This design was run with modified .lib files in place of the original ASAP7 PDK's. Gate delays, capacitances and power were changed (see the excerpt below), so these are not the results of the original ASAP7. The PDK's .lef, .gds and wire RC files are unchanged.

## config.mk

```make
export PLATFORM = asap7
export DESIGN_NAME = load_store_sequencer
export DESIGN_NICKNAME = d
export VERILOG_FILES = /design/src/rtl/load_store_pkg.sv /design/src/rtl/load_extend.sv /design/src/rtl/load_store_sequencer.sv
export SDC_FILE = /design/constraint.sdc
export NUM_CORES = 1
export LEC_CHECK = 0
export BC_NLDM_LIB_FILES = /design/modified/asap7sc7p5t_AO_RVT_FF_nldm_211120.lib /design/modified/asap7sc7p5t_INVBUF_RVT_FF_nldm_220122.lib /design/modified/asap7sc7p5t_OA_RVT_FF_nldm_211120.lib /design/modified/asap7sc7p5t_SIMPLE_RVT_FF_nldm_211120.lib /design/modified/asap7sc7p5t_SEQ_RVT_FF_nldm_220123.lib
export BUFFER_PORTS_ARGS = -buffer_cell BUFx2_ASAP7_75t_R
export CAP_MARGIN = 10
export CELL_PAD_IN_SITES_DETAIL_PLACEMENT = 0
export CELL_PAD_IN_SITES_GLOBAL_PLACEMENT = 2
export CORE_MARGIN = 0.5
export CORE_UTILIZATION = 36
export CORNER = BC
export CTS_CLUSTER_DIAMETER = 8
export DETAILED_ROUTE_END_ITERATION = 10
export PLACE_DENSITY = 0.95
export SKIP_CTS_REPAIR_TIMING = 1
export SLEW_MARGIN = 20
export SYNTH_ARGS = -nofsm -noshare
export SYNTH_HDL_FRONTEND = slang
export SYNTH_SLANG_ARGS = --single-unit
```

## constraint.sdc

```tcl
# times in ps, capacitances in fF
create_clock -name clk -period 345 [get_ports clk]
set_input_delay 17.25 -clock clk [delete_from_list [all_inputs] [get_ports clk]]
set_output_delay 17.25 -clock clk [all_outputs]
set_load 5 [all_outputs]
```

## src/rtl/load_store_pkg.sv

```systemverilog
// Shared decode constants and helpers for the RV32I load/store sequencer.
package load_store_pkg;

  // funct3 encodings for loads and stores
  localparam logic [2:0] F3_B  = 3'b000;
  localparam logic [2:0] F3_H  = 3'b001;
  localparam logic [2:0] F3_W  = 3'b010;
  localparam logic [2:0] F3_BU = 3'b100;
  localparam logic [2:0] F3_HU = 3'b101;

  // Response fault codes
  localparam logic [1:0] FLT_NONE     = 2'b00;
  localparam logic [1:0] FLT_MISALIGN = 2'b01;
  localparam logic [1:0] FLT_ILLEGAL  = 2'b10;
  localparam logic [1:0] FLT_TIMEOUT  = 2'b11;

  typedef enum logic [1:0] {
    ST_IDLE = 2'b00,
    ST_REQ  = 2'b01,
    ST_RESP = 2'b10
  } state_e;

  // Stores have no unsigned variants; loads allow B/H/W/BU/HU.
  function automatic logic f3_legal(logic [2:0] f3, logic is_store);
    if (is_store) return f3 inside {F3_B, F3_H, F3_W};
    return f3 inside {F3_B, F3_H, F3_W, F3_BU, F3_HU};
  endfunction

  // Only meaningful for legal funct3: f3[1:0] gives the access size.
  function automatic logic f3_misaligned(logic [2:0] f3, logic [1:0] off);
    return ((f3[1:0] == 2'b01) && off[0]) || ((f3[1:0] == 2'b10) && (off != 2'b00));
  endfunction

  function automatic logic [3:0] store_strobe(logic [2:0] f3, logic [1:0] off);
    logic [3:0] strb;
    unique case (f3[1:0])
      2'b00:   strb = 4'b0001 << off;
      2'b01:   strb = 4'b0011 << off;
      default: strb = 4'b1111;
    endcase
    return strb;
  endfunction

  // Replicate the LSB-justified source so every lane the strobe selects holds it.
  function automatic logic [31:0] store_wdata(logic [2:0] f3, logic [31:0] sd);
    logic [31:0] wd;
    unique case (f3[1:0])
      2'b00:   wd = {4{sd[7:0]}};
      2'b01:   wd = {2{sd[15:0]}};
      default: wd = sd;
    endcase
    return wd;
  endfunction

endpackage

```

## src/rtl/load_extend.sv

```systemverilog
// Lane select and sign/zero extension of a read word for a load.
module load_extend
  import load_store_pkg::*;
(
  input  logic [31:0] rdata,
  input  logic [1:0]  off,
  input  logic [2:0]  funct3,
  output logic [31:0] result
);

  logic [31:0] shifted;

  // Bring the addressed byte lane down to bit 0, then extend per funct3
  always_comb begin
    shifted = rdata >> {off, 3'b000};
    unique case (funct3)
      F3_B:    result = {{24{shifted[7]}}, shifted[7:0]};
      F3_H:    result = {{16{shifted[15]}}, shifted[15:0]};
      F3_BU:   result = {24'h0, shifted[7:0]};
      F3_HU:   result = {16'h0, shifted[15:0]};
      default: result = shifted;
    endcase
  end

endmodule

```

## src/rtl/load_store_sequencer.sv

```systemverilog
// Sequences RV32I loads/stores from execute to the data-memory port.
module load_store_sequencer
  import load_store_pkg::*;
#(
  parameter int unsigned TIMEOUT_CYCLES = 16,
  parameter int unsigned CNT_W          = 8
) (
  input  logic        clk,
  input  logic        rst_n,
  input  logic        req_valid,
  output logic        req_ready,
  input  logic [31:0] instruction,
  input  logic [31:0] addr,
  input  logic [31:0] store_data,
  output logic        rsp_valid,
  input  logic        rsp_ready,
  output logic [31:0] rsp_data,
  output logic [1:0]  rsp_fault,
  output logic        mem_req,
  output logic        mem_we,
  output logic [31:0] mem_addr,
  output logic [3:0]  mem_wstrb,
  output logic [31:0] mem_wdata,
  input  logic        mem_ack,
  input  logic [31:0] mem_rdata
);

  state_e            state_q, state_d;
  logic [CNT_W-1:0]  cnt_q, cnt_d;
  logic [2:0]        funct3_q, funct3_d;
  logic              store_q, store_d;
  logic [1:0]        off_q, off_d;
  logic              req_ready_q, req_ready_d;
  logic              rsp_valid_q, rsp_valid_d;
  logic [31:0]       rsp_data_q, rsp_data_d;
  logic [1:0]        rsp_fault_q, rsp_fault_d;
  logic              mem_req_q, mem_req_d;
  logic              mem_we_q, mem_we_d;
  logic [31:0]       mem_addr_q, mem_addr_d;
  logic [3:0]        mem_wstrb_q, mem_wstrb_d;
  logic [31:0]       mem_wdata_q, mem_wdata_d;

  logic [2:0]        in_f3;
  logic              in_store;
  logic [31:0]       ext_data;

  // Only funct3 and the store bit of the instruction matter here
  logic unused_instr_bits;
  assign unused_instr_bits = ^{instruction[31:15], instruction[11:6], instruction[4:0]};

  assign in_f3    = instruction[14:12];
  assign in_store = instruction[5];

  load_extend u_load_extend (
    .rdata  (mem_rdata),
    .off    (off_q),
    .funct3 (funct3_q),
    .result (ext_data)
  );

  // Next-state and registered-output computation for the IDLE/REQ/RESP sequence
  always_comb begin
    state_d     = state_q;
    cnt_d       = cnt_q;
    funct3_d    = funct3_q;
    store_d     = store_q;
    off_d       = off_q;
    req_ready_d = req_ready_q;
    rsp_valid_d = rsp_valid_q;
    rsp_data_d  = rsp_data_q;
    rsp_fault_d = rsp_fault_q;
    mem_req_d   = mem_req_q;
    mem_we_d    = mem_we_q;
    mem_addr_d  = mem_addr_q;
    mem_wstrb_d = mem_wstrb_q;
    mem_wdata_d = mem_wdata_q;

    unique case (state_q)
      ST_IDLE: begin
        req_ready_d = 1'b1;
        // req_ready_q gates acceptance so the post-RESP bubble cycle takes nothing
        if (req_valid && req_ready_q) begin
          funct3_d    = in_f3;
          store_d     = in_store;
          off_d       = addr[1:0];
          cnt_d       = '0;
          rsp_data_d  = '0;
          req_ready_d = 1'b0;
          if (!f3_legal(in_f3, in_store)) begin
            state_d     = ST_RESP;
            rsp_valid_d = 1'b1;
            rsp_fault_d = FLT_ILLEGAL;
          end else if (f3_misaligned(in_f3, addr[1:0])) begin
            state_d     = ST_RESP;
            rsp_valid_d = 1'b1;
            rsp_fault_d = FLT_MISALIGN;
          end else begin
            state_d     = ST_REQ;
            mem_req_d   = 1'b1;
            mem_we_d    = in_store;
            mem_addr_d  = {addr[31:2], 2'b00};
            mem_wstrb_d = in_store ? store_strobe(in_f3, addr[1:0]) : 4'b0000;
            mem_wdata_d = in_store ? store_wdata(in_f3, store_data) : 32'h0;
          end
        end
      end

      ST_REQ: begin
        // An ack on the final counted cycle still completes normally
        if (mem_ack) begin
          state_d     = ST_RESP;
          mem_req_d   = 1'b0;
          rsp_valid_d = 1'b1;
          rsp_fault_d = FLT_NONE;
          rsp_data_d  = store_q ? 32'h0 : ext_data;
        end else if (cnt_q == CNT_W'(TIMEOUT_CYCLES - 1)) begin
          state_d     = ST_RESP;
          mem_req_d   = 1'b0;
          rsp_valid_d = 1'b1;
          rsp_fault_d = FLT_TIMEOUT;
          rsp_data_d  = 32'h0;
        end else begin
          cnt_d = cnt_q + 1'b1;
        end
      end

      ST_RESP: begin
        if (rsp_ready) begin
          state_d     = ST_IDLE;
          rsp_valid_d = 1'b0;
          rsp_data_d  = 32'h0;
          rsp_fault_d = FLT_NONE;
          cnt_d       = '0;
          req_ready_d = 1'b0;
        end
      end

      default: begin
        state_d     = ST_IDLE;
        mem_req_d   = 1'b0;
        rsp_valid_d = 1'b0;
        req_ready_d = 1'b0;
      end
    endcase
  end

  // State and output registers; reset clears everything asynchronously
  always_ff @(posedge clk or negedge rst_n) begin
    if (!rst_n) begin
      state_q     <= ST_IDLE;
      cnt_q       <= '0;
      funct3_q    <= 3'b000;
      store_q     <= 1'b0;
      off_q       <= 2'b00;
      req_ready_q <= 1'b0;
      rsp_valid_q <= 1'b0;
      rsp_data_q  <= 32'h0;
      rsp_fault_q <= FLT_NONE;
      mem_req_q   <= 1'b0;
      mem_we_q    <= 1'b0;
      mem_addr_q  <= 32'h0;
      mem_wstrb_q <= 4'b0000;
      mem_wdata_q <= 32'h0;
    end else begin
      state_q     <= state_d;
      cnt_q       <= cnt_d;
      funct3_q    <= funct3_d;
      store_q     <= store_d;
      off_q       <= off_d;
      req_ready_q <= req_ready_d;
      rsp_valid_q <= rsp_valid_d;
      rsp_data_q  <= rsp_data_d;
      rsp_fault_q <= rsp_fault_d;
      mem_req_q   <= mem_req_d;
      mem_we_q    <= mem_we_d;
      mem_addr_q  <= mem_addr_d;
      mem_wstrb_q <= mem_wstrb_d;
      mem_wdata_q <= mem_wdata_d;
    end
  end

  assign req_ready = req_ready_q;
  assign rsp_valid = rsp_valid_q;
  assign rsp_data  = rsp_data_q;
  assign rsp_fault = rsp_fault_q;
  assign mem_req   = mem_req_q;
  assign mem_we    = mem_we_q;
  assign mem_addr  = mem_addr_q;
  assign mem_wstrb = mem_wstrb_q;
  assign mem_wdata = mem_wdata_q;

endmodule

```

## asap7_excerpts/config.mk

```make
# Some lines of asap7/config.mk
# The design's config.mk overrides what is set with ?=.
export DONT_USE_CELLS          = *x1p*_ASAP7* *xp*_ASAP7*
export DONT_USE_CELLS          += SDF* ICG*
export MIN_ROUTING_LAYER       ?= M2
export MIN_CLK_ROUTING_LAYER   ?= M4
export MAX_ROUTING_LAYER       ?= M7
```

## asap7_excerpts/tech.lef

```lef
# Some lines of asap7/lef/asap7_tech_1x_201209.lef
LAYER M2
  TYPE ROUTING ;
  DIRECTION HORIZONTAL ;
  WIDTH 0.018 ;
  PITCH 0.045 0.036 ;
END M2
LAYER M3
  TYPE ROUTING ;
  DIRECTION VERTICAL ;
  PITCH 0.036 ;
  WIDTH 0.018 ;
END M3
LAYER M4
  TYPE ROUTING ;
  DIRECTION HORIZONTAL ;
  PITCH 0.048 ;
  WIDTH 0.024 ;
END M4
LAYER M5
  TYPE ROUTING ;
  DIRECTION VERTICAL ;
  PITCH 0.048 ;
  WIDTH 0.024 ;
END M5
LAYER M6
  TYPE ROUTING ;
  DIRECTION HORIZONTAL ;
  PITCH 0.064 ;
  WIDTH 0.032 ;
END M6
LAYER M7
  TYPE ROUTING ;
  DIRECTION VERTICAL ;
  PITCH 0.064 ;
  WIDTH 0.032 ;
  TYPE ROUTING ;
  DIRECTION VERTICAL ;
END M7
# Some lines of asap7/lef/asap7sc7p5t_28_R_1x_220121a.lef
SITE asap7sc7p5t
  CLASS CORE ;
  SIZE 0.054 BY 0.270 ;
END asap7sc7p5t
```

## asap7_excerpts/setRC.tcl

```tcl
# Some lines of asap7/setRC.tcl
# Resistance in kohm and capacitance in fF, per um of wire. Final timing uses extracted values instead.
set_layer_rc -layer M2 -resistance 4.62311E-02 -capacitance 1.84542E-01
set_layer_rc -layer M3 -resistance 3.63251E-02 -capacitance 1.53955E-01
set_layer_rc -layer M4 -resistance 2.03083E-02 -capacitance 1.89434E-01
set_layer_rc -layer M5 -resistance 1.93005E-02 -capacitance 1.71593E-01
set_layer_rc -layer M6 -resistance 1.18619E-02 -capacitance 1.76146E-01
set_layer_rc -layer M7 -resistance 1.25311E-02 -capacitance 1.47030E-01
set_wire_rc -signal -resistance 3.23151E-02 -capacitance 1.73323E-01
set_wire_rc -clock -resistance 5.13971E-02 -capacitance 1.44549E-01
```

## asap7_excerpts/modified/cells.lib

```liberty
/* Modified .lib (not the original ASAP7 values) */
/* Excerpt of the modified library that the flow read. Cells: for some kinds of gate, the type with
   the most total area after synthesis of the first run. It also covers part of the worst setup path
   after synthesis of the first run. Some of that path's arcs have their delay table, with only the
   index points near the path's slews and loads. Where several tables fit an arc's edges, the
   slowest sets its delay; tables that set no delay on this path are left out. Further tables are
   examples, with their first few index points only. All files have the units and conditions of the
   first. Everything else is left out. */
/* /design/modified/asap7sc7p5t_AO_RVT_FF_nldm_211120.lib (modified) */
library (asap7sc7p5t_AO_RVT_FF_nldm_211120) {
  delay_model : table_lookup;
  capacitive_load_unit (1,ff);
  leakage_power_unit : "1pW";
  time_unit : "1ps";
  voltage_unit : "1V";
  nom_voltage : 0.77;
  lu_table_template (delay_template_7x7_x1) {
    variable_1 : input_net_transition;
    variable_2 : total_output_net_capacitance;
  }
  power_lut_template (power_template_7x7_x1) {
    variable_1 : input_transition_time;
    variable_2 : total_output_net_capacitance;
  }
  cell (AO21x1_ASAP7_75t_R) {
    area : 0.08748;
    leakage_power () {
      value : 44.2882;
    }
    pin (Y) {
      direction : output;
      function : "(A1 * A2) + (B)";
      max_capacitance : 46.08;
      internal_power () {
        related_pin : "B";
        when : "(!A1 * !A2)";
        rise_power (power_template_7x7_x1) {
          index_1 ("5, 10");
          index_2 ("0.72, 1.44, 2.88");
          values ( \
            "0.102142, 0.106947, 0.111114", \
            "0.0972372, 0.101191, 0.105504" \
          );
        }
      }
    }
    pin (A1) {
      direction : input;
      capacitance : 0.601408;
    }
    pin (A2) {
      direction : input;
      capacitance : 0.615148;
    }
    pin (B) {
      direction : input;
      capacitance : 0.615429;
    }
  }
  cell (AO22x2_ASAP7_75t_R) {
    area : 0.1458;
    pin (Y) {
      direction : output;
      function : "(A1 * A2) + (B1 * B2)";
      max_capacitance : 92.16;
      timing () {
        related_pin : "B1";
        timing_sense : positive_unate;
        timing_type : combinational;
        when : "(!A1 * A2 * B2)";
        cell_rise (delay_template_7x7_x1) {
          index_1 ("5, 10");
          index_2 ("1.44, 2.88, 5.76");
          values ( \
            "12.3206, 14.3873, 17.8859", \
            "13.0421, 15.1042, 18.6021" \
          );
        }
      }
    }
    pin (A1) {
      direction : input;
      capacitance : 0.555523;
    }
    pin (A2) {
      direction : input;
      capacitance : 0.60377;
    }
    pin (B1) {
      direction : input;
      capacitance : 0.5911;
    }
    pin (B2) {
      direction : input;
      capacitance : 0.629303;
    }
  }
}
/* /design/modified/asap7sc7p5t_INVBUF_RVT_FF_nldm_220122.lib (modified) */
library (asap7sc7p5t_INVBUF_RVT_FF_nldm_211120) {
  lu_table_template (delay_template_7x7_x1) {
    variable_1 : input_net_transition;
    variable_2 : total_output_net_capacitance;
  }
  power_lut_template (power_template_7x7_x1) {
    variable_1 : input_transition_time;
    variable_2 : total_output_net_capacitance;
  }
  cell (BUFx2_ASAP7_75t_R) {
    area : 0.0729;
    leakage_power () {
      value : 41.7497;
    }
    pin (Y) {
      direction : output;
      function : "A";
      max_capacitance : 92.16;
    }
    pin (A) {
      direction : input;
      capacitance : 0.536649;
    }
  }
  cell (BUFx3_ASAP7_75t_R) {
    area : 0.08748;
    pin (Y) {
      direction : output;
      function : "A";
      max_capacitance : 92.16;
      timing () {
        related_pin : "A";
        timing_sense : positive_unate;
        timing_type : combinational;
        cell_rise (delay_template_7x7_x1) {
          index_1 ("5, 10, 20");
          index_2 ("2.88, 5.76, 11.52, 23.04");
          values ( \
            "10.7493, 13.0965, 17.4014, 25.7303", \
            "11.9699, 14.3082, 18.6069, 26.937", \
            "14.171, 16.5195, 20.7834, 29.1162" \
          );
        }
      }
    }
    pin (A) {
      direction : input;
      capacitance : 0.644967;
    }
  }
  cell (BUFx6f_ASAP7_75t_R) {
    area : 0.1458;
    pin (Y) {
      direction : output;
      function : "A";
      max_capacitance : 184.32;
      timing () {
        related_pin : "A";
        timing_sense : positive_unate;
        timing_type : combinational;
        cell_rise (delay_template_7x7_x1) {
          index_1 ("5, 10, 20, 40, 80, 160");
          index_2 ("5.76, 11.52");
          values ( \
            "10.4314, 12.8108", \
            "11.7007, 14.0594", \
            "13.7701, 16.139", \
            "16.6222, 19.0505", \
            "20.3551, 22.8645", \
            "24.9728, 27.623" \
          );
        }
      }
    }
    pin (A) {
      direction : input;
      capacitance : 1.23984;
    }
  }
  cell (INVx1_ASAP7_75t_R) {
    area : 0.04374;
    leakage_power () {
      value : 27.7238;
    }
    pin (Y) {
      direction : output;
      function : "!A";
      max_capacitance : 46.08;
      timing () {
        related_pin : "A";
        timing_sense : negative_unate;
        timing_type : combinational;
        cell_rise (delay_template_7x7_x1) {
          index_1 ("5, 10, 20");
          index_2 ("0.72, 1.44, 2.88");
          values ( \
            "5.14806, 7.10554, 10.9386", \
            "6.61307, 8.77241, 12.5882", \
            "8.68634, 11.5546, 16.0743" \
          );
        }
      }
      internal_power () {
        related_pin : "A";
        rise_power (power_template_7x7_x1) {
          index_1 ("5, 10");
          index_2 ("0.72, 1.44, 2.88");
          values ( \
            "0.106158, 0.109332, 0.111938", \
            "0.102211, 0.104122, 0.106056" \
          );
        }
      }
    }
    pin (A) {
      direction : input;
      capacitance : 0.916179;
    }
  }
}
/* /design/modified/asap7sc7p5t_OA_RVT_FF_nldm_211120.lib (modified) */
library (asap7sc7p5t_OA_RVT_FF_nldm_211120) {
  lu_table_template (delay_template_7x7_x1) {
    variable_1 : input_net_transition;
    variable_2 : total_output_net_capacitance;
  }
  cell (OA31x2_ASAP7_75t_R) {
    area : 0.2187;
    leakage_power () {
      value : 63.0596;
    }
    pin (Y) {
      direction : output;
      function : "(A1 * B1) + (A2 * B1) + (A3 * B1)";
      max_capacitance : 92.16;
      timing () {
        related_pin : "A1";
        timing_sense : positive_unate;
        timing_type : combinational;
        cell_rise (delay_template_7x7_x1) {
          index_1 ("5, 10, 20");
          index_2 ("1.44, 2.88, 5.76");
          values ( \
            "21.4721, 24.3187, 29.0822", \
            "22.823, 25.6798, 30.4353", \
            "25.8415, 28.6844, 33.4196" \
          );
        }
      }
    }
    pin (A1) {
      direction : input;
      capacitance : 1.26992;
    }
    pin (A2) {
      direction : input;
      capacitance : 1.27552;
    }
    pin (A3) {
      direction : input;
      capacitance : 1.5063;
    }
    pin (B1) {
      direction : input;
      capacitance : 0.723013;
    }
  }
}
/* /design/modified/asap7sc7p5t_SIMPLE_RVT_FF_nldm_211120.lib (modified) */
library (asap7sc7p5t_SIMPLE_RVT_FF_nldm_250407) {
  lu_table_template (delay_template_7x7) {
    variable_1 : input_net_transition;
    variable_2 : total_output_net_capacitance;
  }
  cell (AND2x2_ASAP7_75t_R) {
    area : 0.08748;
    cell_leakage_power : 80.4228;
    leakage_power () {
      value : 80.4228;
    }
    pin (Y) {
      direction : output;
      function : "(A * B)";
      max_capacitance : 92.16;
    }
    pin (A) {
      direction : input;
      capacitance : 0.678632;
    }
    pin (B) {
      direction : input;
      capacitance : 0.692413;
    }
  }
  cell (AND3x4_ASAP7_75t_R) {
    area : 0.20412;
    pin (Y) {
      direction : output;
      function : "(A * B * C)";
      max_capacitance : 184.32;
      timing () {
        related_pin : "C";
        timing_sense : positive_unate;
        timing_type : combinational;
        cell_rise (delay_template_7x7) {
          index_1 ("10, 20");
          index_2 ("2.88, 5.76, 11.52");
          values ( \
            "19.4921, 22.1505, 26.5577", \
            "20.7677, 23.4232, 27.8284" \
          );
        }
      }
    }
    pin (A) {
      direction : input;
      capacitance : 1.30231;
    }
    pin (B) {
      direction : input;
      capacitance : 1.24885;
    }
    pin (C) {
      direction : input;
      capacitance : 1.29143;
    }
  }
  cell (AND4x1_ASAP7_75t_R) {
    area : 0.10206;
    pin (Y) {
      direction : output;
      function : "(A * B * C * D)";
      max_capacitance : 46.08;
      timing () {
        related_pin : "C";
        timing_sense : positive_unate;
        timing_type : combinational;
        cell_rise (delay_template_7x7) {
          index_1 ("10, 20");
          index_2 ("0.72, 1.44, 2.88");
          values ( \
            "19.7818, 22.3812, 26.7313", \
            "21.0748, 23.6675, 28.0144" \
          );
        }
      }
    }
    pin (A) {
      direction : input;
      capacitance : 0.789108;
    }
    pin (B) {
      direction : input;
      capacitance : 0.736631;
    }
    pin (C) {
      direction : input;
      capacitance : 0.734533;
    }
    pin (D) {
      direction : input;
      capacitance : 0.756067;
    }
  }
  cell (NAND2x1_ASAP7_75t_R) {
    area : 0.08748;
    cell_leakage_power : 40.1625;
    leakage_power () {
      value : 40.1625;
    }
    pin (Y) {
      direction : output;
      function : "(!A) + (!B)";
      max_capacitance : 46.08;
      timing () {
        related_pin : "A";
        timing_sense : negative_unate;
        timing_type : combinational;
        cell_rise (delay_template_7x7) {
          index_1 ("5, 10, 20");
          index_2 ("0.72, 1.44, 2.88");
          values ( \
            "6.5917, 8.29362, 11.6019", \
            "7.98488, 9.69697, 13.0278", \
            "10.4502, 12.4873, 15.9494" \
          );
        }
      }
    }
    pin (A) {
      direction : input;
      capacitance : 1.01424;
    }
    pin (B) {
      direction : input;
      capacitance : 1.01572;
    }
  }
  cell (NOR2x1_ASAP7_75t_R) {
    area : 0.08748;
    cell_leakage_power : 24.3126;
    leakage_power () {
      value : 24.3126;
    }
    pin (Y) {
      direction : output;
      function : "(!A * !B)";
      max_capacitance : 46.08;
      timing () {
        related_pin : "A";
        timing_sense : negative_unate;
        timing_type : combinational;
        cell_rise (delay_template_7x7) {
          index_1 ("5, 10, 20");
          index_2 ("0.72, 1.44");
          values ( \
            "5.14832, 6.5817", \
            "6.07307, 7.5522", \
            "7.26445, 9.02797" \
          );
        }
      }
    }
    pin (A) {
      direction : input;
      capacitance : 1.11123;
    }
    pin (B) {
      direction : input;
      capacitance : 1.12627;
    }
  }
  cell (OR3x1_ASAP7_75t_R) {
    area : 0.08748;
    cell_leakage_power : 51.6928;
    leakage_power () {
      value : 51.6928;
    }
    pin (Y) {
      direction : output;
      function : "(A) + (B) + (C)";
      max_capacitance : 46.08;
      timing () {
        related_pin : "A";
        timing_sense : positive_unate;
        timing_type : combinational;
        cell_rise (delay_template_7x7) {
          index_1 ("5, 10");
          index_2 ("0.72, 1.44");
          values ( \
            "7.08973, 8.56693", \
            "8.08846, 9.56753" \
          );
        }
      }
    }
    pin (A) {
      direction : input;
      capacitance : 0.902099;
    }
    pin (B) {
      direction : input;
      capacitance : 0.846198;
    }
    pin (C) {
      direction : input;
      capacitance : 0.89185;
    }
  }
  cell (TIEHIx1_ASAP7_75t_R) {
    area : 0.04374;
    cell_leakage_power : 0.363235;
    leakage_power () {
      value : 0.363235;
    }
    pin (H) {
      direction : output;
      function : "1";
    }
  }
}
/* /design/modified/asap7sc7p5t_SEQ_RVT_FF_nldm_220123.lib (modified) */
library (asap7sc7p5t_SEQ_RVT_FF_nldm_220123) {
  lu_table_template (delay_template_7x7) {
    variable_1 : input_net_transition;
    variable_2 : total_output_net_capacitance;
  }
  power_lut_template (passive_power_template_7x1) {
    variable_1 : input_transition_time;
  }
  cell (DFFASRHQNx1_ASAP7_75t_R) {
    area : 0.37908;
    leakage_power () {
      value : 127.75;
    }
    pin (QN) {
      direction : output;
      function : "IQN";
      max_capacitance : 46.08;
      timing () {
        related_pin : "CLK";
        timing_sense : non_unate;
        timing_type : rising_edge;
        cell_rise (delay_template_7x7) {
          index_1 ("5, 10, 20");
          index_2 ("2.88, 5.76, 11.52, 23.04");
          values ( \
            "45.8423, 55.4236, 71.7219, 102.198", \
            "47.3551, 56.9343, 73.2693, 103.68", \
            "50.0357, 59.6179, 75.9468, 106.358" \
          );
        }
      }
    }
    pin (CLK) {
      direction : input;
      capacitance : 0.644035;
      internal_power () {
        when : "(!D * !RESETN * !SETN * !QN)";
        rise_power (passive_power_template_7x1) {
          index_1 ("5, 10");
          values ( \
            "0.270945, 0.267025" \
          );
        }
      }
    }
    pin (D) {
      direction : input;
      capacitance : 0.797989;
    }
    pin (RESETN) {
      direction : input;
      capacitance : 1.02772;
    }
    pin (SETN) {
      direction : input;
      capacitance : 1.49051;
    }
    ff (IQN,IQNN) {
      clear : "!SETN";
      clocked_on : "CLK";
      next_state : "!D";
      preset : "!RESETN";
    }
  }
}
```

Results with the modified .lib:
* Yosys cells after proc, flatten, opt, wreduce, memory -nomap -nowiden
Cells that the tools add are included.
** Word-level totals
- Register bits :: 120
- Bits of input ports :: 133
- Output and inout bits :: 106
- Logic and storage cells :: 113
** Cells by class
- $add $sub $neg :: 1
- Eq/ne operators :: 20
- Shift-type cells :: 3
- Mux-type cells :: 51
- Bitwise gates (word level) :: 3
- Reduce and logical (&&, ||, !) cells :: 21
** Operator list (number)
- $mux 32 :: 6
- $pmux 32 s4 :: 1
- $pmux 32 s3 :: 1
- $pmux 32 s2 :: 1
- $mux 8 :: 4
- $shr 32x5->32 :: 1
- $pmux 8 s3 :: 1
- $mux 2 :: 11
- $mux 1 :: 19
- $reduce_and 5->1 :: 3
- $eq 3x3->1 const B :: 4
- $ne 2x2->1 const B :: 6
- $pmux 2 s3 :: 2
- $reduce_and 4->1 :: 3
- $pmux 1 s3 :: 3
- $add 8x1->8 const B :: 1
- $eq 8x4->1 const B :: 1
- $pmux 4 s2 :: 1
- $eq 3x1->1 const B :: 2
- $logic_not 3->1 :: 2
- $ne 3x3->1 const B :: 2
- $reduce_bool 3->1 :: 2
- $reduce_bool 5->1 :: 1
- $eq 2x1->1 const B :: 2
- 12 further kinds :: 19

* Logic depth before layout (Yosys ltp)
Gate-level depths: netlist of the first run.
- Depth after elaboration :: 9
- Mapped depth :: 8
- Depth with buffers taken out :: 5

* Modules after synthesis
Synthesis of the first run repeated with hierarchy kept, for this count alone.
** Unflattened totals
- Cells, all modules :: 703
- Area total of the unflattened synthesis :: 96.913 µm²
** Modules (own cells, without submodules)
- load_store_sequencer :: instances 1, cells an instance 572, area an instance 84.447 µm², seq. area each 45.490 µm²
- load_extend :: instances 1, cells an instance 131, area an instance 12.466 µm², seq. area each 0.000 µm²

* Worst setup path before layout of the first run
Ideal clock, no wire load.
- Kind :: register to register
- Start :: reg state_q[0]
- End :: reg mem_wdata_q[12], in the netlist mem_wdata[12]
- Setup time :: 14.5 ps
- Arrival time :: 174.8 ps
- Data required time :: 330.5 ps
- Setup slack :: 155.7 ps
- Stages on the path, launching flop included :: 8
- Path buffers :: 4
- Clock period less this slack :: 189.3 ps
- Cells stage by stage :: DFFASRHQNx1 > BUFx6f > AND4x1 > BUFx3 > AND3x4 > BUFx3 > BUFx6f > AO22x2
** Between the ends
- Longest elaborated chain between the ends :: 2
** RTL lines
- start: declaration :: line load_store_sequencer.sv:28 : state_e state_q, state_d;
- start signal: assignment :: line load_store_sequencer.sv:165 : state_q <= state_d;
- $logic_not 2->1 :: line load_store_sequencer.sv:78 : unique case (state_q)
- $reduce_and 4->1 (no line)
- end signal: assignment :: line load_store_sequencer.sv:178 : mem_wdata_q <= mem_wdata_d;
- end: declaration :: line load_store_sequencer.sv:41 : logic [31:0] mem_wdata_q, mem_wdata_d;
Every way passes these cells.
A chain may end at the register's enable or synchronous reset.

* Worst setup path in the final report of the first run
- Start :: reg state_q[0]
- End :: reg mem_addr_q[26], in the netlist mem_addr[26]
** Between the ends
- Longest elaborated chain between the ends :: 2
** RTL lines
- $logic_not 2->1 :: line load_store_sequencer.sv:78
- $reduce_and 4->1 (no line)
- end signal: assignment :: line load_store_sequencer.sv:176 : mem_addr_q <= mem_addr_d;
- end: declaration :: line load_store_sequencer.sv:39 : logic [31:0] mem_addr_q, mem_addr_d;
Every way passes these cells.

* The excerpt's cells in the synthesized netlist of the first run
** Instances and area
- DFFASRHQNx1 :: number 120, total area 45.490 µm²
- AO21x1 :: number 121, total area 10.585 µm²
- INVx1 :: number 129, total area 5.642 µm²
- AND2x2 :: number 38, total area 3.324 µm²
- NOR2x1 :: number 31, total area 2.712 µm²
- BUFx2 :: number 35, total area 2.552 µm²
- OA31x2 :: number 9, total area 1.968 µm²
- NAND2x1 :: number 22, total area 1.925 µm²
- AO22x2 :: number 10, total area 1.458 µm²
- BUFx6f :: number 10, total area 1.458 µm²
- OR3x1 :: number 11, total area 0.962 µm²
- BUFx3 :: number 7, total area 0.612 µm²
- AND4x1 :: number 5, total area 0.510 µm²
- AND3x4 :: number 1, total area 0.204 µm²
- TIEHIx1 :: number 1, total area 0.044 µm²
- other types (25) :: number 161, total area 18.575 µm²
- total :: number 711, total area 98.021 µm²

* Slew, load and delay along the worst setup path after synthesis of the first run
Ideal clock, no wire load.
** Start of the path
- Kind :: register to register
- Clock arrival at the launching flip-flop :: 0.0 ps
** Arcs
- DFFASRHQNx1 :: timing arc CLK->QN, edges rise->rise, input transition 0.0 ps, fanout 2, load 8.10 fF, arc delay 60.5 ps, output arrival 60.5 ps
- BUFx6f :: timing arc A->Y, edges rise->rise, input transition 56.5 ps, fanout 10, load 9.13 fF, arc delay 19.6 ps, output arrival 80.1 ps
- AND4x1 :: timing arc C->Y, edges rise->rise, input transition 11.2 ps, fanout 1, load 0.64 fF, arc delay 19.7 ps, output arrival 99.8 ps
- BUFx3 :: timing arc A->Y, edges rise->rise, input transition 9.4 ps, fanout 8, load 6.00 fF, arc delay 14.3 ps, output arrival 114.1 ps
- AND3x4 :: timing arc C->Y, edges rise->rise, input transition 12.3 ps, fanout 10, load 5.73 fF, arc delay 22.4 ps, output arrival 136.5 ps
- BUFx3 :: timing arc A->Y, edges rise->rise, input transition 13.7 ps, fanout 10, load 5.08 fF, arc delay 14.6 ps, output arrival 151.1 ps
- BUFx6f :: timing arc A->Y, edges rise->rise, input transition 10.9 ps, fanout 10, load 5.91 fF, arc delay 11.9 ps, output arrival 163.1 ps
- AO22x2 :: timing arc B1->Y, edges rise->rise, input transition 7.5 ps, fanout 1, load 0.80 fF, arc delay 11.8 ps, output arrival 174.8 ps
** End of the path
- Arrival time :: 174.8 ps
- Data required time :: 330.5 ps
- Setup slack :: 155.7 ps

Results with the modified .lib:
==> results.md, run 1 <==
* Crit path buffers/inverters at 2
* Core Rows at 60
* Worst Setup Path Type: flop to flop
* Comb power frac at 0.521
* TritonCTS clock tree: built
* Diodes inserted at 0
* M4 usage at 0.0487
* Vias in the first global route at 6937
* Worst setup EP type: flop
* Largest fanout on the critical path at 30
* Synthesis Warnings at 1
* Critical path required time at 379 ps
* Syn Std Cell Area at 98.0 um2
* Clock Sinks at 120
* Average cell area after synthesis at 0.138 um2
* Worst skew pair latency at 48 ps
* 1st-iter DRT viols at 166
* Post-route ant nets at 0
* Root cell of the clock tree: BUFx4
* Crit path DAT at 299 ps
* Final WL at 2450 um
* CP max stage delay at 88 ps
* M2 Use GR at 0.209
* Share of cells above drive strength 1 at 0.434
* Setup violations, final at 0
* Status: finished with violations
* Final Hold Viols at 1
* CTS max path bufs at 2
* Nets at 1301
* P_leak at 38.0 nW
* Final worst path period need at 264 ps
* Fin. max-slew vios at 0
* CP delay by family, top: flip-flops
* Core area at 266 um2
* Power Dens Cells at 20900 nW/um2
* CP Launch Type: flop
* Largest net degree at the start of global routing at 64
* Top-count cell post-synth: INVx1
* Failing checks: hold timing
* Multi-input logic area at 41.5 um2
* M4 wire length at 287 um
* Internal power at 1.47 mW
* Routed length per instance at 1.89 um
* Period utilisation layout at 0.766
* Largest cells by area after synthesis: DFFASRHQNx1, AO21x1, INVx1
* Max-cap violations at 0
* Non-Filler Instances at 1301
* RSZ-0062 raised after global routing: false
* Power share of the clock group at 0.231
* Net Sw Frac at 0.474
* I/O pins at 239
* Hold Path Class: input pin to async pin
* Worst Tran Pin Value at 208 ps
* Vias/cell at 6.36
* First-pass GRT wire length at 3550 um
* Die X at 17.5 um
* DR pass1 iterations at 4
* DRC viols at 0
* Vias at 8275
* Hold WS at -1.58 ps
* Post-synth ARST share at 1.00
* Fmax at 3780 MHz
* Synth top cells by count: INVx1, AO21x1, DFFASRHQNx1
* Filler instances at 1429
* DRT M2 WL at 933 um
* Top_reg_cell synth: DFFASRHQNx1
* Port bufs at 208
* Area delta synth->final at 36.5%
* Sequential share of power at 0.249
* Die Area at 306 um2
* Clock transition at path regs at 10 ps
* All-Layer GR Usage at 0.0913
* Yosys reg bits at 120
* Cells after synthesis at 711
* Crit path cell chain: AND4x1 > BUFx3 > AND3x1 > BUFx2 > AO21x1
* GR peak layer: M2
* M3 WL at 1160 um
* Grt M3 use at 0.169
* Top-area cell type share of the netlist area at 0.464
* Setup Skew at 3.20 ps
* RePlAce Congestion at 0.558
* Die span in y at 17.5 um
* Seq/Total Area, Yosys at 0.464
* Worst path slowest cell: DFFASRHQNx1
* Grt total ovfl at 0
* Synth unique cells at 40
* Starting density of the core at 0.369
* Setup TNS at 0 ps
* DP Cell Count at 1115
* HPWL after DPL at 1650 um
* H-tree depth at 4
* Peak supply drop at 5.57 mV
* Register Area at 45.5 um2
* Synth area leader: DFFASRHQNx1
* Total CTS buffers at 17
* Rel. slew slack at 0.349
* Sw power at 1.32 mW
## worst reg2reg max path: cells and delay by family, from the launching register on
family | cells | stage delay (ps)
buffers and inverters | 2 | 44
AO/OA/AOI/OAI | 1 | 8
AND/OR/NAND/NOR | 2 | 111
flip-flops | 1 | 88
## state kept, by name, summed over array words and instances, names as in the netlist
signal,cells
rsp_fault,2
req_ready,1
funct3_q,3
store_q,1
off_q,2
cnt_q,8
rsp_data,32
rsp_valid,1
mem_we,1
mem_req,1
state_q,2
mem_addr,30
mem_wdata,32
mem_wstrb,4
## kinds of logic after synthesis
family                 count (synthesis)  synth area share
AO/OA/AOI/OAI                        243             0.276
buffers and inverters                186             0.112
flip-flops                           120             0.464
other                                  2          0.000892
AND/OR/NAND/NOR                      160             0.147
## layout make-up
cell class,instances,share of cell area
sequential,120,0.340
multi-input combinational,403,0.310
timing repair buffer,373,0.205
inverter,131,0.0437
tie,122,0.0399
tap,120,0.0261
clock buffer,17,0.0252
clock inverter,15,0.0102
## cells in the final DEF, fill, tap and decap left out, types with 10 or more instances in the layout
master / n
AND2x2: 38
OAI21x1: 13
AO22x2: 10
OA21x2: 16
OR2x2: 10
BUFx2: 361
OA211x2: 16
AO21x1: 121
NOR2x1: 31
BUFx3: 11
INVx1: 129
DFFASRHQNx1: 120
TIEHIx1: 120
AND3x1: 35
BUFx10: 16
OR3x1: 11
NAND2x1: 22
AO22x1: 26
## power by group through the flow
| stage | registers (mW) | clock network [mW] | logic, mW |
|---|---|---|---|
| 2_1_floorplan | 0.676 | 0 | 1.14 |
| 3_3_place_gp | 0.698 | 0 | 1.39 |
| 3_5_place_dp | 0.700 | 0 | 1.39 |
| 4_1_cts | 0.695 | 0.651 | 1.39 |
| 5_1_grt | 0.704 | 0.667 | 1.51 |
| 6_report | 0.694 | 0.645 | 1.45 |
## per-stage QoR
step	hold WS (ps)	setup WS, ps	utilization	power, mW	area [um2]
3_5_place_dp	28.8	97.7	0.443	2.09	118
3_3_place_gp	28.8	96.8	0.443	2.08	118
4_1_cts	-23.5	94.8	0.461	2.74	123
5_1_grt	0.0123	77.5	0.503	2.88	134
2_1_floorplan	0.516	156	-	1.82	103
6_report	-1.58	80.7	0.503	2.79	134
## path summary, 6_finish.rpt
check	end	slack (ps)	from	cells after the start
min in group clk	mem_addr[6]$_DFFE_PN0P_	1	addr[6]	5
setup reg to reg	mem_addr[26]$_DFFE_PN0P_	81	state_q[0]$_DFFE_PN0P_	5
max in group asynchronous	mem_addr[18]$_DFFE_PN0P_	274	rst_n	4
hold reg to reg	rsp_data[5]$_DFFE_PN0P_	41	rsp_data[5]$_DFFE_PN0P_	1
hold / removal	cnt_q[6]$_DFFE_PN0P_	-2	rst_n	3
setup / recovery	mem_addr[26]$_DFFE_PN0P_	81	state_q[0]$_DFFE_PN0P_	5
## layer usage
layer | vias up | part of all wire
M7 | - | 0
M6 | 0 | 0
M5 | 0 | 0.029
M4 | 109 | 0.12
M3 | 526 | 0.47
M2 | 4485 | 0.38
M1 | 3155 | -
Power figures use the tool's default switching activity.
==> run 2: changes to the inputs <==
CORE_UTILIZATION = 33   (was 36)
PLACE_DENSITY = 0.88   (was 0.95)
clock period = 260 ps   (was 345 ps; I/O delays follow)
Results with the modified .lib:
==> results.md, run 2 (synthesis results as in run 1) <==
* Status: complete, no violations
* Starting density of the core at 0.336 (-0.0330)
* Filler instances at 1624 (+14%)
* Crit path DAT at 256 ps (-43 ps)
* Worst path slowest cell: DFFASRHQNx1
* DR pass1 iterations at 2 (-2)
* Worst Tran Pin Value at 128 ps (-80.1 ps)
* Vias in the first global route at 6975 (+0.55%)
* Peak supply drop at 7.62 mV (+37%)
* DRT M2 WL at 957 um (+2.6%)
* Place WS at 52.2 ps (-45.6 ps)
* Period utilisation layout at 0.854 (+0.0880)
* Fmax at 4500 MHz (+19%)
* P_leak at 39.8 nW (+4.8%)
* All-Layer GR Usage at 0.0868 (-0.00448)
* Crit path cell chain: INVx1 > AND2x2 > AO22x1 > AO21x2 > AO221x1 > BUFx2
* Grt total ovfl at 0 (unchanged)
* Clock transition at path regs at 13 ps (+2 ps)
* Vias/cell at 6.24 (-1.9%)
* Setup TNS at 0 ps (unchanged)
* Worst Setup Path Type: flop to flop
* Critical path required time at 294 ps (-86 ps)
* Die X at 18.2 um (+4.2%)
* Diodes inserted at 0 (unchanged)
* DP Cell Count at 1125 (+0.90%)
* Rel. slew slack at 0.599 (+0.250)
* PnR worst setup slack at 38.0 ps (-42.8 ps)
* Setup Skew at 3.58 ps (+0.380 ps)
* Hold Path Class: input pin to flop
* Port bufs at 208 (unchanged)
* Worst setup EP type: flop
* TritonCTS clock tree: built
* DRC viols at 0 (unchanged)
* RSZ-0062 raised after global routing: false
* Fin. max-slew vios at 0 (unchanged)
* Final worst path period need at 222 ps (-42.2 ps)
* Hold WS at 1.51 ps (+3.09 ps)
* Routed length per instance at 1.84 um (-2.5%)
* I/O pins at 239 (unchanged)
* CP Launch Type: flop
* Setup violations, final at 0 (unchanged)
* M3 WL at 1220 um (+5.4%)
* Total CTS buffers at 17 (unchanged)
* RePlAce Congestion at 0.544 (-2.5%)
* Largest net degree at the start of global routing at 69 (+7.8%)
* M4 wire length at 278 um (-3.1%)
* Non-Filler Instances at 1381 (+6.1%)
* HPWL after DPL at 1680 um (+1.7%)
* Vias at 8614 (+4.1%)
* Die span in y at 18.2 um (+4.2%)
* Nets at 1376 (+5.8%)
* Post-route ant nets at 0 (unchanged)
* Die Area at 332 um2 (+8.6%)
* CTS max path bufs at 2 (unchanged)
* Max-cap violations at 0 (unchanged)
* 1st-iter DRT viols at 204 (+23%)
* CP max stage delay at 65 ps (-23 ps)
* Core Rows at 63 (+5.0%)
* Final WL at 2540 um (+3.5%)
* Share of cells above drive strength 1 at 0.468 (+0.0334)
* Commonest non-fill, non-tap cell in the layout: BUFx2
* H-tree depth at 4 (unchanged)
* Worst skew pair latency at 49 ps (about the same)
* Root cell of the clock tree: BUFx4
* Final Hold Viols at 0 (-1)
* Core area at 292 um2 (+9.8%)
* Power Dens Cells at 26900 nW/um2 (+29%)
* Most frequent cells in the layout: BUFx2, INVx1, AO21x1
* Largest fanout on the critical path at 16 (-47%)
* Clock Sinks at 120 (unchanged)
* Area delta synth->final at 42.3%
* First-pass GRT wire length at 3570 um (+0.54%)
run 2: changes by cell type in the layout (fill, tap and decap cells not counted):
| cell | delta |
|---|---|
| INVx6 | -3 |
| INVx4 | +3 |
| INVx2 | +2 |
| INVx5 | -4 |
| BUFx3 | +1 |
| BUFx6f | +4 |
| BUFx2 | +71 |
run 2: final cells by class:
| cell class | instances | area (um2) | share of cell area |
|---|---|---|---|
| inverters | 131 | 5.85 | 0.0419 |
| multi-input cells | 403 | 41.5 | 0.297 |
| well taps | 126 | 3.67 | 0.0263 |
| clock buffers | 18 | 3.46 | 0.0248 |
| tie cells | 122 | 5.34 | 0.0383 |
| clock inverters | 13 | 0.991 | 0.00711 |
| flip-flops and latches | 120 | 45.5 | 0.326 |
| repair buffers | 448 | 33.2 | 0.238 |
run 2: power breakdown:
group	switching, mW	internal (mW)	leakage [nW]
Clock	0.372	0.443	2.15
Combinational	1.21	0.806	29.0
Sequential	0.157	0.767	8.67
run 2: metal layers:
layer / share of wire / GRT usage
M2: 0.38 / 0.199
M3: 0.48 / 0.158
M4: 0.11 / 0.0445
M5: 0.031 / 0.0294
M6: 0 / 0
M7: 0 / 0
run 2: worst max-delay path: cells and delay by family (launching register included):
kind / cells / cell delay (ps)
flip-flops: 1 / 65
buffers and inverters: 2 / 55
AO/OA/AOI/OAI: 3 / 59
AND/OR/NAND/NOR: 1 / 25
run 2: path summary, 6_finish.rpt:
| path | from | to | slack, ps | cells past startpoint |
|---|---|---|---|---|
| max in group asynchronous | rst_n | mem_wdata[22]$_DFFE_PN0P_ | 208 | 5 |
| max reg2reg | off_q[1]$_DFFE_PN0P_ | rsp_data[26]$_DFFE_PN0P_ | 38 | 6 |
| min in group asynchronous | rst_n | mem_wdata[26]$_DFFE_PN0P_ | 5 | 5 |
| min reg2reg | rsp_data[5]$_DFFE_PN0P_ | rsp_data[5]$_DFFE_PN0P_ | 41 | 1 |
| max | off_q[1]$_DFFE_PN0P_ | rsp_data[26]$_DFFE_PN0P_ | 38 | 6 |
| min | store_data[1] | mem_wdata[1]$_DFFE_PN0P_ | 2 | 5 |
run 2: per-stage QoR:
step / area [um2] / utilization / total power [mW]
final: 139 / 0.477 / 3.75
after floorplan: 103 / - / 2.42
after CTS: 123 / 0.421 / 3.61
after global placement: 119 / 0.406 / 2.79
after global routing: 139 / 0.477 / 3.87
after detailed placement: 119 / 0.406 / 2.79
==> run 3: changes to the inputs <==
==> constraint.sdc (replaced) <==
# times in ps, capacitances in fF
create_clock -name clk -period 260 [get_ports clk]
set_input_delay 26 -clock clk [delete_from_list [all_inputs] [get_ports clk]]
set_output_delay 26 -clock clk [all_outputs]
set_load 5 [all_outputs]
Results with the modified .lib:
==> results.md, run 3 (synthesis results as in run 1) <==
* Fin. max-slew vios at 0 (unchanged)
* Setup TNS at 0 ps (unchanged)
* Final Hold Viols at 0 (unchanged)
* Max-cap violations at 0 (unchanged)
* HPWL after DPL at 1690 um (+0.84%)
* 1st-iter DRT viols at 142 (-30%)
* Status: complete, no violations
* Worst skew pair latency at 48 ps (about the same)
* I/O pins at 239 (unchanged)
* CP max stage delay at 62 ps (-4 ps)
* Core Rows at 63 (unchanged)
* Final WL at 2430 um (-4.3%)
* Total CTS buffers at 17 (unchanged)
* Crit path cell chain: AND4x1 > AO31x2 > OR2x2 > OA21x2 > OA31x2
* RePlAce Congestion at 0.543 (-0.15%)
* Commonest non-fill, non-tap cell in the layout: BUFx2
* Grt total ovfl at 0 (unchanged)
* Die span in y at 18.2 um (unchanged)
* Worst path slowest cell: DFFASRHQNx1
* Die Area at 332 um2 (unchanged)
* Final worst path period need at 204 ps (-18.0 ps)
* Worst setup EP type: flop
* Peak supply drop at 6.33 mV (-17%)
* H-tree depth at 4 (unchanged)
* Root cell of the clock tree: BUFx4
* Clock Sinks at 120 (unchanged)
* Crit path DAT at 237 ps (-19 ps)
* Port bufs at 208 (unchanged)
* Routed length per instance at 1.94 um (+5.8%)
* Nets at 1244 (-9.6%)
* Setup violations, final at 0 (unchanged)
* Worst Setup Path Type: flop to flop
* Diodes inserted at 0 (unchanged)
* Worst Tran Pin Value at 167 ps (+38.8 ps)
* Area delta synth->final at 32.7%
* Post-route ant nets at 0 (unchanged)
* Fmax at 4900 MHz (+8.8%)
* RSZ-0062 raised after global routing: false
* Critical path required time at 293 ps (about the same)
* All-Layer GR Usage at 0.0868 (about the same)
* DRC viols at 0 (unchanged)
* Largest fanout on the critical path at 8 (-8)
* Rel. slew slack at 0.478 (-0.121)
* Clock transition at path regs at 14 ps (+2 ps)
* P_leak at 36.8 nW (-7.6%)
* Period utilisation layout at 0.785 (-0.0691)
* Filler instances at 1536 (-5.4%)
* Most frequent cells in the layout: BUFx2, INVx1, AO21x1
* Vias at 8053 (-6.5%)
* Vias/cell at 6.44 (+3.3%)
* Power Dens Cells at 28100 nW/um2 (+4.6%)
* Vias in the first global route at 7035 (+0.86%)
* Hold Path Class: input pin to async pin
* Setup Skew at 3.56 ps (-0.0197 ps)
* Final Instance Area at 130 um2 (-6.8%)
* Core area at 292 um2 (unchanged)
* Instance area after placement at 119 um2 (+0.17%)
* DR pass1 iterations at 4 (+2)
* CP Launch Type: flop
* First-pass GRT wire length at 3590 um (+0.70%)
* Largest net degree at the start of global routing at 69 (unchanged)
* CTS max path bufs at 2 (unchanged)
* Starting density of the core at 0.336 (unchanged)
* Die X at 18.2 um (unchanged)
* TritonCTS clock tree: built
* Share of cells above drive strength 1 at 0.406 (-0.0620)
## run 3: changes by cell type in the layout (fill, tap and decap cells not counted)
cell    delta
BUFx2    -135
BUFx3      +5
BUFx6f     -1
INVx2      -4
INVx3      +1
INVx4      +1
INVx5      +2
## run 3: area by class of cell
class / count / area (um2) / share of cell area
inverter: 131 / 5.85 / 0.0450
clock inverter: 13 / 1.12 / 0.00863
tap: 126 / 3.67 / 0.0283
sequential: 120 / 45.5 / 0.350
clock buffer: 19 / 3.54 / 0.0272
tie: 122 / 5.34 / 0.0410
timing repair buffer: 316 / 23.5 / 0.181
multi-input combinational: 403 / 41.5 / 0.319
## run 3: path summary, 6_finish.rpt
check	startpoint	endpoint	slack [ps]	cells past startpoint
setup / recovery	cnt_q[4]$_DFFE_PN0P_	cnt_q[3]$_DFFE_PN0P_	56	5
hold / removal	rst_n	mem_wdata[1]$_DFFE_PN0P_	0.7	2
setup reg to reg	cnt_q[4]$_DFFE_PN0P_	cnt_q[3]$_DFFE_PN0P_	56	5
hold reg to reg	rsp_data[3]$_DFFE_PN0P_	rsp_data[3]$_DFFE_PN0P_	42	1
max in group asynchronous	rst_n	mem_wdata[7]$_DFFE_PN0P_	168	3
min in group clk	addr[10]	mem_addr[10]$_DFFE_PN0P_	2	4
## run 3: metal layers
metal	GRT usage	vias to the layer above	wire, um
M1	-	3041	-
M2	0.204	4354	935
M3	0.160	551	1130
M4	0.0437	107	290
M5	0.0218	0	73
M6	0	0	0
M7	0	-	0
## run 3: stage by stage
step	util	std cells	power (mW)	worst slack, ps	hold WS (ps)
finish	0.445	1250	3.66	55.9	0.741
detailed placement	0.407	1128	2.79	58.7	37.9
floorplan	-	831	2.42	70.7	9.27
CTS	0.423	1160	3.64	56.4	-15.9
global placement	0.407	1128	2.79	58.7	37.5
global route	0.445	1250	3.78	51.4	0.0336
## run 3: where the power goes
part,total (mW),internal (mW),switching [mW]
Sequential,0.921,0.766,0.154
Clock,0.846,0.454,0.391
Combinational,1.89,0.714,1.18
## run 3: worst max-delay path, delay by kind of cell, from the launching register on
family,cells,cell delay (ps)
compound gates,3,77
flops,1,62
simple gates,2,47
